==> config.mk <==
export PLATFORM = asap7
export DESIGN_NAME = lab4_branch_branch_update_sched
export DESIGN_NICKNAME = d
export VERILOG_FILES = /design/src/rtl/lab4_branch_branch_update_sched.sv
export SDC_FILE = /design/constraint.sdc
export NUM_CORES = 1
export LEC_CHECK = 0
export ABC_AREA = 1
export BUFFER_PORTS_ARGS = -buffer_cell BUFx3_ASAP7_75t_R
export CAP_MARGIN = 25
export CORE_MARGIN = 2
export CORE_UTILIZATION = 42
export CORNER = WC
export DETAILED_ROUTE_END_ITERATION = 6
export PLACE_DENSITY = 0.73
export SLEW_MARGIN = 5
export SYNTH_ARGS = -nofsm -noshare
export SYNTH_HDL_FRONTEND = slang
export SYNTH_SLANG_ARGS = --single-unit
==> constraint.sdc <==
# times in ps, capacitances in fF
create_clock -name clk -period 610 [get_ports clk]
set_clock_uncertainty 20 [all_clocks]
set_input_delay 30.5 -clock clk [delete_from_list [all_inputs] [get_ports clk]]
set_output_delay 30.5 -clock clk [all_outputs]
set_load 1 [all_outputs]
==> src/rtl/lab4_branch_branch_update_sched.sv <==
// Port scheduler sharing the gshare predictor's single PC/update port between lookups and buffered resolutions.
// Optional macro LAB4_BRANCH_UPDATE_SCHED_BYPASS_EN: zero-latency update when the FIFO is empty and the port is free.
module lab4_branch_branch_update_sched #(
  parameter int DEPTH     = 4,
  parameter int MAX_DEFER = 8
) (
  input  logic                     clk,
  input  logic                     reset,
  input  logic                     lkp_val,
  input  logic [31:0]              lkp_pc,
  output logic                     lkp_rdy,
  output logic                     lkp_pred,
  input  logic                     res_val,
  input  logic [31:0]              res_pc,
  input  logic                     res_taken,
  output logic                     res_rdy,
  output logic [31:0]              bp_pc,
  output logic                     bp_update_en,
  output logic                     bp_update_val,
  input  logic                     bp_prediction,
  output logic [$clog2(DEPTH):0]   pending
);
  localparam int AW = $clog2(DEPTH);
  localparam int CW = AW + 1;
  localparam int DW = $clog2(MAX_DEFER + 1);

  typedef enum logic {NORMAL, FORCE} state_t;

  state_t             state, state_nxt;
  logic [31:0]        fifo_pc [DEPTH];
  logic [DEPTH-1:0]   fifo_tk;
  logic [AW-1:0]      wr_ptr, rd_ptr;
  logic [CW-1:0]      count, count_nxt;
  logic [DW-1:0]      defer, defer_nxt;
  logic               push, pop, lkp_issue, bypass;

  assign res_rdy = (count != CW'(DEPTH));
  assign pending = count;

  // Port arbitration: lookups win in NORMAL, otherwise the FIFO head drains.
  always_comb begin
    lkp_rdy       = (state == NORMAL);
    lkp_pred      = 1'b0;
    bp_pc         = '0;
    bp_update_en  = 1'b0;
    bp_update_val = 1'b0;
    pop           = 1'b0;
    lkp_issue     = 1'b0;
    bypass        = 1'b0;
    if (state == NORMAL && lkp_val) begin
      lkp_issue = 1'b1;
      bp_pc     = lkp_pc;
      lkp_pred  = bp_prediction;
    end else if (count != '0) begin
      pop           = 1'b1;
      bp_pc         = fifo_pc[rd_ptr];
      bp_update_en  = 1'b1;
      bp_update_val = fifo_tk[rd_ptr];
    end
`ifdef LAB4_BRANCH_UPDATE_SCHED_BYPASS_EN
    else if (state == NORMAL && res_val) begin
      bypass        = 1'b1;
      bp_pc         = res_pc;
      bp_update_en  = 1'b1;
      bp_update_val = res_taken;
    end
`endif
  end

  assign push      = res_val && res_rdy && !bypass;
  assign count_nxt = count + CW'(push) - CW'(pop);

  // Defer counts only cycles where a waiting update lost the port to a lookup.
  always_comb begin
    defer_nxt = defer;
    if (pop || count == '0)
      defer_nxt = '0;
    else if (lkp_issue)
      defer_nxt = defer + DW'(1);
  end

  always_comb begin
    state_nxt = state;
    case (state)
      NORMAL: if (defer_nxt == DW'(MAX_DEFER) || count_nxt == CW'(DEPTH)) state_nxt = FORCE;
      FORCE:  if (count_nxt == '0) state_nxt = NORMAL;
      default: state_nxt = NORMAL;
    endcase
  end

  always_ff @(posedge clk or negedge reset) begin
    if (!reset) begin
      state  <= NORMAL;
      wr_ptr <= '0;
      rd_ptr <= '0;
      count  <= '0;
      defer  <= '0;
    end else begin
      if (push) wr_ptr <= wr_ptr + AW'(1);
      if (pop)  rd_ptr <= rd_ptr + AW'(1);
      count <= count_nxt;
      defer <= defer_nxt;
      state <= state_nxt;
    end
  end

  // Entry storage needs no reset: validity is tracked by pointers and count.
  always_ff @(posedge clk) begin
    if (push) begin
      fifo_pc[wr_ptr] <= res_pc;
      fifo_tk[wr_ptr] <= res_taken;
    end
  end
endmodule

==> results of run 1 <==
routing by layer:
layer | wire length [um] | up-vias
M1 | - | 3028
M2 | 895 | 4079
M3 | 1000 | 325
M4 | 157 | 77
M5 | 78 | 0
M6 | 0 | 0
M7 | 0 | -
critical path, cell delays in order, from the launching register on:
cell and delay, ps:
DFFASRHQNx1_ASAP7_75t_R 101, BUFx4f_ASAP7_75t_R 110, AO21x1_ASAP7_75t_R 55, AO21x1_ASAP7_75t_R 29
OAI21x1_ASAP7_75t_R 17, AO32x1_ASAP7_75t_R 52, BUFx3_ASAP7_75t_R 33
metrics by stage:
stage	hold slack, ps	instance area (sq um)
floorplan	-17.7	101
global placement	14.7	108
detailed placement	14.8	108
CTS	0.344	125
global route	0.706	126
finish	5.26	126
power by group:
group          internal [mW]  leakage (nW)  switching [mW]  total, mW
Combinational          0.399           863           0.311      0.711
Sequential             0.418           443          0.0721      0.490
Clock                  0.163           132          0.0887      0.252
Total                  0.980          1440           0.471       1.45
final cells by class:
type	count	area, sq um
inverters	16	0.773
clock inverters	6	0.744
fillers	1190	106
clock buffers	26	5.88
tie cells	12	0.525
repair buffers	287	22.7
multi-input cells	514	49.3
well taps	112	3.27
flip-flops and latches	144	43.0
how the worst max path moves through the flow:
stage / startpoint / slack, ps / depth (start not counted) / endpoint
4_1_cts: rd_ptr[0] / 0.6 / 6 / bp_pc[0]
6_report: rd_ptr[0] / 31 / 6 / bp_pc[0]
2_1_floorplan: pending[0] / 165 / 7 / fifo_pc[0][16]
3_3_place_gp: pending[1] / 119 / 6 / fifo_pc[0][17]
5_1_grt: rd_ptr[0] / 4 / 6 / bp_pc[0]
3_5_place_dp: pending[1] / 111 / 6 / fifo_pc[0][21]
cells in the final DEF, fill, tap and decap left out, drive strengths merged:
cell       count
BUF          313
AO21         166
DFFHQN       132
NAND2         79
NOR2          70
OA21          66
AND2          38
OAI21         36
AO32          33
INV           21
DFFASRHQN     12
TIEHI         12
AND3           8
AOI21          6
XOR2           6
OR4            1
AND5           1
NAND3          1
XNOR2          1
NOR3           1
OR3            1
CKINVDC        1
registers in the layout, summed over array words and instances (netlist names):
register,cells
pending,3
fifo_tk,4
fifo_pc,128
state,1
rd_ptr,2
wr_ptr,2
defer,4
kinds of logic after synthesis:
| family | synth area share, % |
|---|---|
| AO/OA/AOI/OAI | 29.9 |
| XOR/XNOR | 1.13 |
| buffers and inverters | 8.30 |
| flip-flops | 42.7 |
| other | 0.0434 |
| AND/OR/NAND/NOR | 17.9 |
timing repair:
action	in CTS	in global routing
setup buffers	0	6
hold buffers	145	13
endpoints found under the hold margin	150	15
pin swaps	0	0
resized for setup	1	2
endpoints found under the setup margin	19	33
==> flow_summary.rst, run 1 <==
.. list-table::
   :header-rows: 1

   * - Metric
     - Value
   * - Hold-critical path depth
     - 5
   * - Commonest cells in the netlist
     - AO21x1_ASAP7_75t_R, DFFHQNx1_ASAP7_75t_R, NAND2x1_ASAP7_75t_R
   * - Biggest area consumer among synthesized cells
     - DFFHQNx1_ASAP7_75t_R
   * - Antenna fix cells
     - 0
   * - Global-route total usage across every layer
     - under 10%
   * - Routed via count
     - ~7500
   * - Count of buffers from port buffering
     - 109
   * - First-iteration detailed-routing DRC count
     - 225
   * - Depth of the CTS H-tree
     - 4
   * - Setup violators final
     - 0
   * - Clock Tree Buf Depth
     - 2
   * - Pre-CTS worst setup slack
     - roughly 110 ps
   * - Cell count after placement
     - roughly 920
   * - Top area cells in the synthesized netlist
     - DFFHQNx1_ASAP7_75t_R, AO21x1_ASAP7_75t_R, NAND2x1_ASAP7_75t_R
   * - Cell with the most instances after synthesis
     - AO21x1_ASAP7_75t_R
   * - Core box area
     - ~230 sq um
   * - Portion of synthesized cell area occupied by the leading cell type
     - between 30% and 40%
   * - Register bit total from synthesis
     - 144
   * - Final weighted congestion in routability-driven placement
     - between 0.5 and 0.6
   * - Cell count after synthesis
     - 769
   * - Arrival time of data at the critical path endpoint
     - around 530 ps
   * - Hold worst-path end
     - fifo_pc[2][10]
   * - Master cell of the clock root buffer
     - BUFx4_ASAP7_75t_R
   * - Total Nets Final
     - 1062
   * - Clock insertion delay at the later pin of the skew report
     - roughly 120 ps
   * - Total clock sinks
     - 144
   * - Number of unique standard cell types used by synthesis
     - 29
   * - IR drop worst, VDD
     - about 3.7 mV
   * - Via/cell ratio
     - 6.72
   * - Clock buffer count from CTS
     - 17
   * - DR pass1 iterations
     - 4
   * - Clock tree from TritonCTS
     - done
   * - DIE HEIGHT
     - 19.5 um
   * - Final count of hold timing violations
     - 0
   * - Area growth from synthesis to layout
     - 25.3%
   * - Total wire length
     - 2130 um
   * - Crit path capture type
     - output pin
   * - Rows
     - 56
   * - Min setup slack post-route
     - between 30 and 40 ps
   * - Data required time of the critical path
     - roughly 560 ps
   * - Post-Synthesis Mean Instance Area
     - approximately 0.13 sq um
   * - Fraction of M4 tracks used by global routing
     - 2.19%
   * - Post-Route Utilization
     - a little over half
   * - Sum Neg Setup Slack
     - 0 ps
   * - Final Max Slew Viols
     - 0
   * - Max Freq
     - between 1500 and 2000 MHz
   * - Cell area after synthesis
     - between 100 and 150 sq um
   * - Pwr Density
     - ~12000 nW/um^2
   * - Reg-to-Reg Start
     - pending[1]
   * - M3 GRT Util
     - about 13%
   * - Gr busiest metal
     - M2
   * - Average wire per standard cell
     - ~1.9 um
   * - Number of global-route vias before repair
     - 6799
   * - Worst Path Max Fanout
     - between 60 and 70
   * - Worst slew margin
     - 24.3%
   * - M2 usage
     - between 10% and 20%
   * - Setup repair after global routing missed its margin
     - false
   * - Launch instance of the worst min-delay path
     - res_pc[10]
   * - Worst-path clk slew
     - about 23 ps
   * - Detailed-placement wirelength estimate
     - 1310 um
   * - Top FF cell, synth
     - DFFHQNx1_ASAP7_75t_R
   * - Slew at the pin with the worst max-slew slack
     - 242 ps
   * - Type of the worst setup path
     - flip-flop to output pin
   * - Leakage power summed over all cells
     - 1440 nW
   * - Post-route DRC violation count
     - 0
   * - Starting Density
     - between 40 and 50%
   * - Floorplan die area
     - between 300 and 400 sq um
   * - Total of warnings raised by yosys
     - 1
   * - Run status
     - complete, no violations
   * - Share of cells above drive strength 1
     - 44.3%
   * - Final worst path period need
     - 579 ps
   * - Share of synthesized registers carrying an async set or reset
     - 8.33%
   * - Crit Reg-Reg Endpoint
     - fifo_pc[1][25]
   * - Overall Power
     - about 1.5 mW
   * - Max-cap violations
     - 0
   * - Sequential element share of the synthesized area
     - 42.7%
   * - Startpoint type of the worst setup path
     - flip-flop
   * - Path category of the worst min-delay check
     - input port to flip-flop
   * - Worst R2R Path Depth
     - 9
   * - Global-route wire length before repair
     - ~3400 um
   * - Total global routing overflow
     - 0
   * - Largest net degree at the start of global routing
     - 67
   * - Die width
     - about 20 um
   * - Post-DRT Antenna Nets
     - 0
   * - Portion of the clock cycle consumed by the worst path in the final layout
     - a little over nine tenths
   * - Non-filler instance count after layout
     - 1117
   * - Top-Level Pins
     - 110
   * - Reg2reg setup slack
     - 72 ps
Note: power is estimated with default switching activity, not from simulation.
==> run 2: changes to the inputs <==
- CELL_PAD_IN_SITES_DETAIL_PLACEMENT: not set -> 0
- CELL_PAD_IN_SITES_GLOBAL_PLACEMENT: not set -> 2
- CORE_UTILIZATION: 42 -> 38
- PLACE_DENSITY: 0.73 -> 0.92
==> run 2 against run 1 <==
Compared with the run above:
- sequential power about the same
- power up 0.38%
- fmax down 0.78%
- worst setup slack worse by 4.6 ps
- highest routed layer unchanged
- non-clock buffer count down 7
- cell count about the same
- clock-buffer cell count unchanged
- cell area down 0.18%
- clock power up 2%
- global-route usage down 0.080 points
- register-to-register slack worse by 9.5 ps
- combinational power about the same
==> flow_summary.rst, run 2 (synthesized netlist as in run 1, its figures left out) <==
.. list-table::
   :header-rows: 1

   * - Metric
     - Value
   * - Run status
     - complete, no violations
   * - Largest net degree at the start of global routing
     - 67
   * - Top Registers
     - fifo_pc (128), defer (4), fifo_tk (4)
   * - Worst-path clk slew
     - roughly 24 ps
   * - Global-route total usage across every layer
     - under 10%
   * - Slew at the pin with the worst max-slew slack
     - roughly 260 ps
   * - Pre-CTS worst setup slack
     - about 93 ps
   * - Hold-critical path depth
     - 5
   * - Post-route DRC violation count
     - 0
   * - Setup repair after global routing missed its margin
     - false
   * - Clock insertion delay at the later pin of the skew report
     - around 120 ps
   * - Max-cap violations
     - 0
   * - Core box area
     - about 260 sq um
   * - Post-DRT Antenna Nets
     - 0
   * - Max Freq
     - 1710 MHz
   * - Top-Level Pins
     - 110
   * - Rows
     - just under 60
   * - Data required time of the critical path
     - approximately 560 ps
   * - First-iteration detailed-routing DRC count
     - roughly 140
   * - DR pass1 iterations
     - 4
   * - Share of cells above drive strength 1
     - a little over two fifths
   * - Total clock sinks
     - roughly 140
   * - Most common library cell in the layout ignoring fill and taps
     - BUFx2_ASAP7_75t_R
   * - Worst R2R Path Depth
     - 8
   * - Setup violators final
     - 0
   * - Biggest register
     - fifo_pc
   * - Die width
     - approximately 20 um
   * - Multi-input combinational cell area
     - 49.3 sq um
   * - Count of buffers from port buffering
     - between 100 and 150
   * - Number of global-route vias before repair
     - between 6000 and 7000
   * - Most used cells in the layout excluding fill and tap cells
     - BUFx2_ASAP7_75t_R, AO21x1_ASAP7_75t_R, DFFHQNx1_ASAP7_75t_R
   * - Clock buffer count from CTS
     - 17
   * - Final weighted congestion in routability-driven placement
     - ~0.52
   * - Worst slew margin
     - 19.9%
   * - Clock tree from TritonCTS
     - done
   * - Path category of the worst min-delay check
     - input port to flip-flop
   * - Leakage power summed over all cells
     - about 1400 nW
   * - Type of the worst setup path
     - flip-flop to output pin
   * - Average wire per standard cell
     - approximately 2.0 um
   * - Fillers
     - approximately 1400
   * - Min setup slack post-route
     - between 20 and 30 ps
   * - Sum Neg Setup Slack
     - 0 ps
   * - Crit path capture type
     - output pin
   * - Pwr Density
     - roughly 12000 nW/um^2
   * - Total global routing overflow
     - 0
   * - Floorplan die area
     - approximately 400 sq um
   * - Via/cell ratio
     - 6.73
   * - Portion of the clock cycle consumed by the worst path in the final layout
     - 95.6%
   * - Depth of the CTS H-tree
     - 4
   * - Total Nets Final
     - 1055
   * - Area growth from synthesis to layout
     - 25.1%
   * - Arrival time of data at the critical path endpoint
     - approximately 530 ps
   * - Total wire length
     - between 2000 and 2500 um
   * - Global-route wire length before repair
     - 3520 um
   * - DIE HEIGHT
     - around 20 um
   * - Final count of hold timing violations
     - 0
   * - Final worst path period need
     - 583 ps
   * - Worst Path Max Fanout
     - 35
   * - Master cell of the clock root buffer
     - BUFx4_ASAP7_75t_R
   * - Startpoint type of the worst setup path
     - flip-flop
   * - Routed via count
     - between 7000 and 8000
   * - Number of flip-flops in the largest register
     - 128
   * - Total area of sequential cells
     - between 40 and 50 sq um
   * - Clock Tree Buf Depth
     - 2
   * - Detailed-placement wirelength estimate
     - between 1000 and 1500 um
   * - IR drop worst, VDD
     - around 4.4 mV
   * - Antenna fix cells
     - 0
   * - Final Max Slew Viols
     - 0
   * - Starting Density
     - about 39%
run 2: cell types whose count changed in the layout (fill, tap and decap cells not counted):
cell and delta:
BUFx6f_ASAP7_75t_R +4, BUFx10_ASAP7_75t_R +1, BUFx3_ASAP7_75t_R -2, BUFx4f_ASAP7_75t_R -1
INVx6_ASAP7_75t_R +1, BUFx5_ASAP7_75t_R -1, CKINVDCx5p33_ASAP7_75t_R -1, BUFx2_ASAP7_75t_R -8
run 2: layout make-up:
class                   instances  area share [%]
tie cells                      12           0.417
clock inverters                 6           0.428
flip-flops and latches        144            34.2
clock buffers                  26            4.73
inverters                      16           0.613
multi-input cells             514            39.1
repair buffers                280            17.8
well taps                     118            2.73
run 2: layer usage:
| metal | share of wire, % | vias up | GRT usage [%] | wire [um] |
|---|---|---|---|---|
| M1 | - | 3014 | - | - |
| M2 | 42 | 4071 | 15.4 | 946 |
| M3 | 46 | 349 | 12.6 | 1030 |
| M4 | 8.0 | 73 | 2.08 | 179 |
| M5 | 3.7 | 0 | 1.97 | 82 |
| M6 | 0 | 0 | 0 | 0 |
| M7 | 0 | - | 0 | 0 |
run 2: worst max-delay path, cell delays in order (launching register included):
cell and delay [ps]:
DFFASRHQNx1_ASAP7_75t_R 99, INVx2_ASAP7_75t_R 114, AO21x1_ASAP7_75t_R 56, AO21x1_ASAP7_75t_R 29
OAI21x1_ASAP7_75t_R 17, AO32x1_ASAP7_75t_R 51, BUFx3_ASAP7_75t_R 32
run 2: what timing repair did:
item / CTS / global route
endpoints found under the hold margin: 150 / 7
gates resized for setup: 1 / 2
setup endpoints to repair: 33 / 18
setup buffers: 1 / 0
hold buffers: 147 / 7
run 2: final timing paths:
check	start	endpoint	slack [ps]
hold / removal	res_pc[2]	fifo_pc[2][2]	5
hold reg to reg	fifo_pc[3][23]	fifo_pc[3][23]	76
setup / recovery	rd_ptr[1]	bp_pc[1]	27
setup reg to reg	pending[1]	fifo_pc[1][25]	63
max in group asynchronous	reset	defer[0]	505
min in group asynchronous	reset	pending[1]	22
run 2: through the flow:
stage	hold WS, ps	power (mW)	util [%]	std cells	cell area, sq um
final	5.14	1.46	48.8	1116	126
after CTS	0.0809	1.47	48.6	1109	125
after floorplan	-17.7	1.09	-	780	101
after detailed placement	15.0	1.17	41.9	929	108
after global routing	0.512	1.52	48.8	1116	126
after global placement	14.2	1.17	41.9	929	108
run 2: power breakdown:
| part | leakage [nW] | internal [mW] | total, mW | switching [mW] |
|---|---|---|---|---|
| Sequential | 443 | 0.418 | 0.491 | 0.0726 |
| Combinational | 867 | 0.399 | 0.712 | 0.312 |
| Clock | 134 | 0.166 | 0.256 | 0.0897 |
| Total | 1440 | 0.983 | 1.46 | 0.475 |
==> run 3: changes to the inputs <==
- ABC_AREA: 1 -> not set
- CORE_UTILIZATION: 38 -> 34
- PLACE_DENSITY: 0.92 -> 0.88
- clock period: 610 -> 470 ps (I/O delays scaled with it)
==> run 3 against run 2 <==
Compared with the run above:
- worst setup slack worse by 96 ps
- critical endpoint is now bp_pc[0]
- combinational power up 38%
- the run now ends with negative setup slack unresolved
- synthesized cell count up 17%
- first-iteration DRC count up 40%
- critical path depth up 1
- global-route usage up 0.15 points
- wire length up 20%
- largest power group unchanged
- cell area up 6.9%
==> flow_summary.rst, run 3 <==
.. list-table::
   :header-rows: 1

   * - Metric
     - Value
   * - Fillers
     - about 1600
   * - Core box area
     - between 300 and 400 sq um
   * - Count of buffers from port buffering
     - about 110
   * - Arrival time of data at the critical path endpoint
     - ~500 ps
   * - Switching power share of the total
     - between 30% and 40%
   * - M2 usage
     - about 16%
   * - Portion of the clock cycle consumed by the worst path in the final layout
     - 115%
   * - Violated checks
     - negative setup slack
   * - Share of synthesized registers carrying an async set or reset
     - about 8.3%
   * - Biggest register
     - fifo_pc
   * - Final count of hold timing violations
     - 0
   * - Launch instance of the worst min-delay path
     - res_pc[5]
   * - Worst-path clk slew
     - about 24 ps
   * - Reg2reg setup slack
     - ~20 ps
   * - Total of warnings raised by yosys
     - 1
   * - Setup violators final
     - 33
   * - Global-route wire length before repair
     - between 4000 and 5000 um
   * - Pre-CTS worst setup slack
     - 27.1 ps
   * - Clock Tree Buf Depth
     - 2
   * - Final weighted congestion in routability-driven placement
     - approximately 0.52
   * - Switching component of the power
     - 0.623 mW
   * - Total clock sinks
     - about 140
   * - Via/cell ratio
     - between 6 and 7
   * - Die width
     - 21.9 um
   * - Hold-critical path depth
     - 6
   * - Startpoint type of the worst setup path
     - flip-flop
   * - Cell with the most instances after synthesis
     - INVx1_ASAP7_75t_R
   * - Portion of synthesized cell area occupied by the leading cell type
     - between 30% and 40%
   * - Routed via count
     - 8448
   * - Register bit total from synthesis
     - 144
   * - Rows
     - 65
   * - Path category of the worst min-delay check
     - input port to flip-flop
   * - Reg-to-Reg Start
     - pending[1]
   * - Floorplan die area
     - between 400 and 500 sq um
   * - Largest net degree at the start of global routing
     - 36
   * - Post-Synthesis Mean Instance Area
     - between 0.1 and 0.15 sq um
   * - Clock insertion delay at the later pin of the skew report
     - 125 ps
   * - Post-route DRC violation count
     - 0
   * - Type of the worst setup path
     - flip-flop to output pin
   * - Final worst path period need
     - around 540 ps
   * - Cell count after synthesis
     - ~900
   * - Worst slew margin
     - 62.2%
   * - Depth of the CTS H-tree
     - 4
   * - Overall Power
     - around 1.9 mW
   * - Maximum single-stage delay on the critical path
     - just over 90 ps
   * - Antenna fix cells
     - 0
   * - Worst R2R Path Depth
     - 7
   * - Clock buffer count from CTS
     - 17
   * - DR pass1 iterations
     - 4
   * - Cell occurring most often along the worst timing path
     - BUFx6f_ASAP7_75t_R
   * - Cell area after synthesis
     - roughly 110 sq um
   * - Max-cap violations
     - 0
   * - Global-route total usage across every layer
     - about 6.7%
   * - Leakage power summed over all cells
     - between 1500 and 2000 nW
   * - Crit path capture type
     - output pin
   * - Total wire length
     - about 2700 um
   * - Biggest area consumer among synthesized cells
     - DFFHQNx1_ASAP7_75t_R
   * - Commonest cells in the netlist
     - INVx1_ASAP7_75t_R, DFFHQNx1_ASAP7_75t_R, AO21x1_ASAP7_75t_R
   * - Most common library cell in the layout ignoring fill and taps
     - BUFx2_ASAP7_75t_R
   * - Area growth from synthesis to layout
     - 23.7%
   * - Crit Reg-Reg Endpoint
     - fifo_tk[2]
   * - Post-DRT Antenna Nets
     - 0
   * - Total Nets Final
     - ~1200
   * - Min setup slack post-route
     - -68.9 ps
   * - IR drop worst, VDD
     - 4.21 mV
   * - DIE HEIGHT
     - roughly 22 um
   * - Average wire per standard cell
     - 2.12 um
   * - Number of global-route vias before repair
     - between 7000 and 8000
   * - Worst Path Max Fanout
     - 15
   * - Top area cells in the synthesized netlist
     - DFFHQNx1_ASAP7_75t_R, AO21x1_ASAP7_75t_R, AO21x2_ASAP7_75t_R
   * - Most used cells in the layout excluding fill and tap cells
     - BUFx2_ASAP7_75t_R, INVx1_ASAP7_75t_R, DFFHQNx1_ASAP7_75t_R
   * - M3 wire len
     - 1210 um
   * - Top-Level Pins
     - 110
   * - Max Freq
     - between 1500 and 2000 MHz
   * - Gr busiest metal
     - M2
   * - Wire length on M2
     - 1160 um
   * - Register share of total power
     - approximately a third
   * - Sequential element share of the synthesized area
     - roughly two fifths
   * - Clk pwr share
     - 14.5%
   * - Top FF cell, synth
     - DFFHQNx1_ASAP7_75t_R
   * - Combinational group share of total power
     - between 50% and 60%
   * - Data required time of the critical path
     - roughly 430 ps
   * - Total global routing overflow
     - 0
   * - Fraction of M4 tracks used by global routing
     - between 2 and 2.5%
   * - Top Registers
     - fifo_pc (128), defer (4), fifo_tk (4)
   * - First-iteration detailed-routing DRC count
     - 202
   * - Pint
     - roughly 1.3 mW
   * - Number of unique standard cell types used by synthesis
     - 30
   * - Master cell of the clock root buffer
     - BUFx4_ASAP7_75t_R
   * - Final Max Slew Viols
     - 0
   * - Setup repair after global routing missed its margin
     - true
   * - Slew at the pin with the worst max-slew slack
     - 121 ps
   * - Share of cells above drive strength 1
     - 46.0%
   * - Number of flip-flops in the largest register
     - around 130
   * - Clock tree from TritonCTS
     - done
   * - Cell with the largest stage delay on the worst path
     - DFFASRHQNx1_ASAP7_75t_R
   * - Starting Density
     - between 30% and 40%
   * - M3 GRT Util
     - 12.9%
   * - Pwr Density
     - roughly 14000 nW/um^2
   * - Detailed-placement wirelength estimate
     - 1650 um
   * - Run status
     - finished with violations
   * - Cell-by-cell listing of the critical path
     - BUFx6f > BUFx12f > BUFx6f > OA211x2 > AO21x1 > AO32x1 > BUFx3
   * - M4 Routed Length
     - about 260 um
   * - Hold worst-path end
     - fifo_pc[2][5]
==> run 3: changes by cell type after synthesis, moves of 21 or more <==
cell,delta
INVx1_ASAP7_75t_R,+124
AO21x2_ASAP7_75t_R,+78
AND3x1_ASAP7_75t_R,+62
OA21x2_ASAP7_75t_R,-61
AO21x1_ASAP7_75t_R,-48
NAND2x1_ASAP7_75t_R,-41
OA211x2_ASAP7_75t_R,+41
OAI21x1_ASAP7_75t_R,-33
BUFx2_ASAP7_75t_R,-30
BUFx3_ASAP7_75t_R,+21
==> run 3: cell families after synthesis <==
kind of cell	Yosys count	share of synthesized area [%]
AND/OR/NAND/NOR	227	18.7
flip-flops	144	39.5
XOR/XNOR	7	1.03
buffers and inverters	242	15.0
AO/OA/AOI/OAI	278	25.6
other	1	0.0402
==> run 3: layout make-up <==
type | count | area, sq um | share of cell area, %
clock buffers | 25 | 4.80 | 3.56
clock inverters | 3 | 0.219 | 0.162
inverters | 140 | 6.18 | 4.59
multi-input cells | 513 | 50.0 | 37.1
flip-flops and latches | 144 | 43.0 | 31.9
well taps | 130 | 3.79 | 2.81
tie cells | 12 | 0.525 | 0.390
repair buffers | 300 | 26.1 | 19.4
repair inverters | 1 | 0.0729 | 0.0541
==> run 3: worst max-delay path, delay by kind of cell, from the launching register on <==
kind / cells / cell delay (ps)
flops: 1 / 92
compound gates: 3 / 137
buf+inv: 4 / 137
==> run 3: power by group through the flow <==
stage / logic, mW / clock network (mW) / registers [mW]
6_report: 0.983 / 0.273 / 0.624
5_1_grt: 1.04 / 0.285 / 0.632
4_1_cts: 0.966 / 0.275 / 0.621
3_5_place_dp: 0.849 / 0 / 0.632
3_3_place_gp: 0.845 / 0 / 0.632
2_1_floorplan: 0.783 / 0 / 0.623
==> run 3: layer usage <==
| layer | part of all wire (%) | up-vias |
|---|---|---|
| M1 | - | 3384 |
| M2 | 43 | 4562 |
| M3 | 45 | 430 |
| M4 | 9.5 | 72 |
| M5 | 2.5 | 0 |
| M6 | 0 | 0 |
| M7 | 0 | - |
==> run 3: worst max-delay path by stage <==
stage          startpoint  cells past startpoint  slack, ps        endpoint
2_1_floorplan   rd_ptr[1]                      6         80       bp_pc[23]
3_3_place_gp   pending[1]                      5         34  fifo_pc[1][28]
3_5_place_dp   pending[1]                      5         27  fifo_pc[1][28]
4_1_cts         rd_ptr[0]                      7        -70        bp_pc[0]
5_1_grt         rd_ptr[0]                      8        -86        bp_pc[8]
6_report        rd_ptr[0]                      7        -69        bp_pc[0]
==> run 3: stage by stage <==
stage / instances / cell area (sq um) / hold WS (ps) / setup TNS, ps / util [%]
CTS: 1264 / 134 / 11.5 / -2012 / 42.7
finish: 1268 / 135 / 15.7 / -1958 / 43.1
global route: 1268 / 135 / 11.9 / -2596 / 43.1
floorplan: 910 / 109 / -24.7 / 0 / -
global placement: 1076 / 115 / 8.14 / 0 / 36.9
detailed placement: 1076 / 115 / 9.40 / 0 / 36.9
==> run 3: repair_timing <==
item	CTS	global route
resized for setup	30	22
endpoints found under the hold margin	151	0
hold buffers	144	0
setup endpoints to repair	35	41
gates cloned	8	1
pin swaps	9	19
setup buffers	8	3
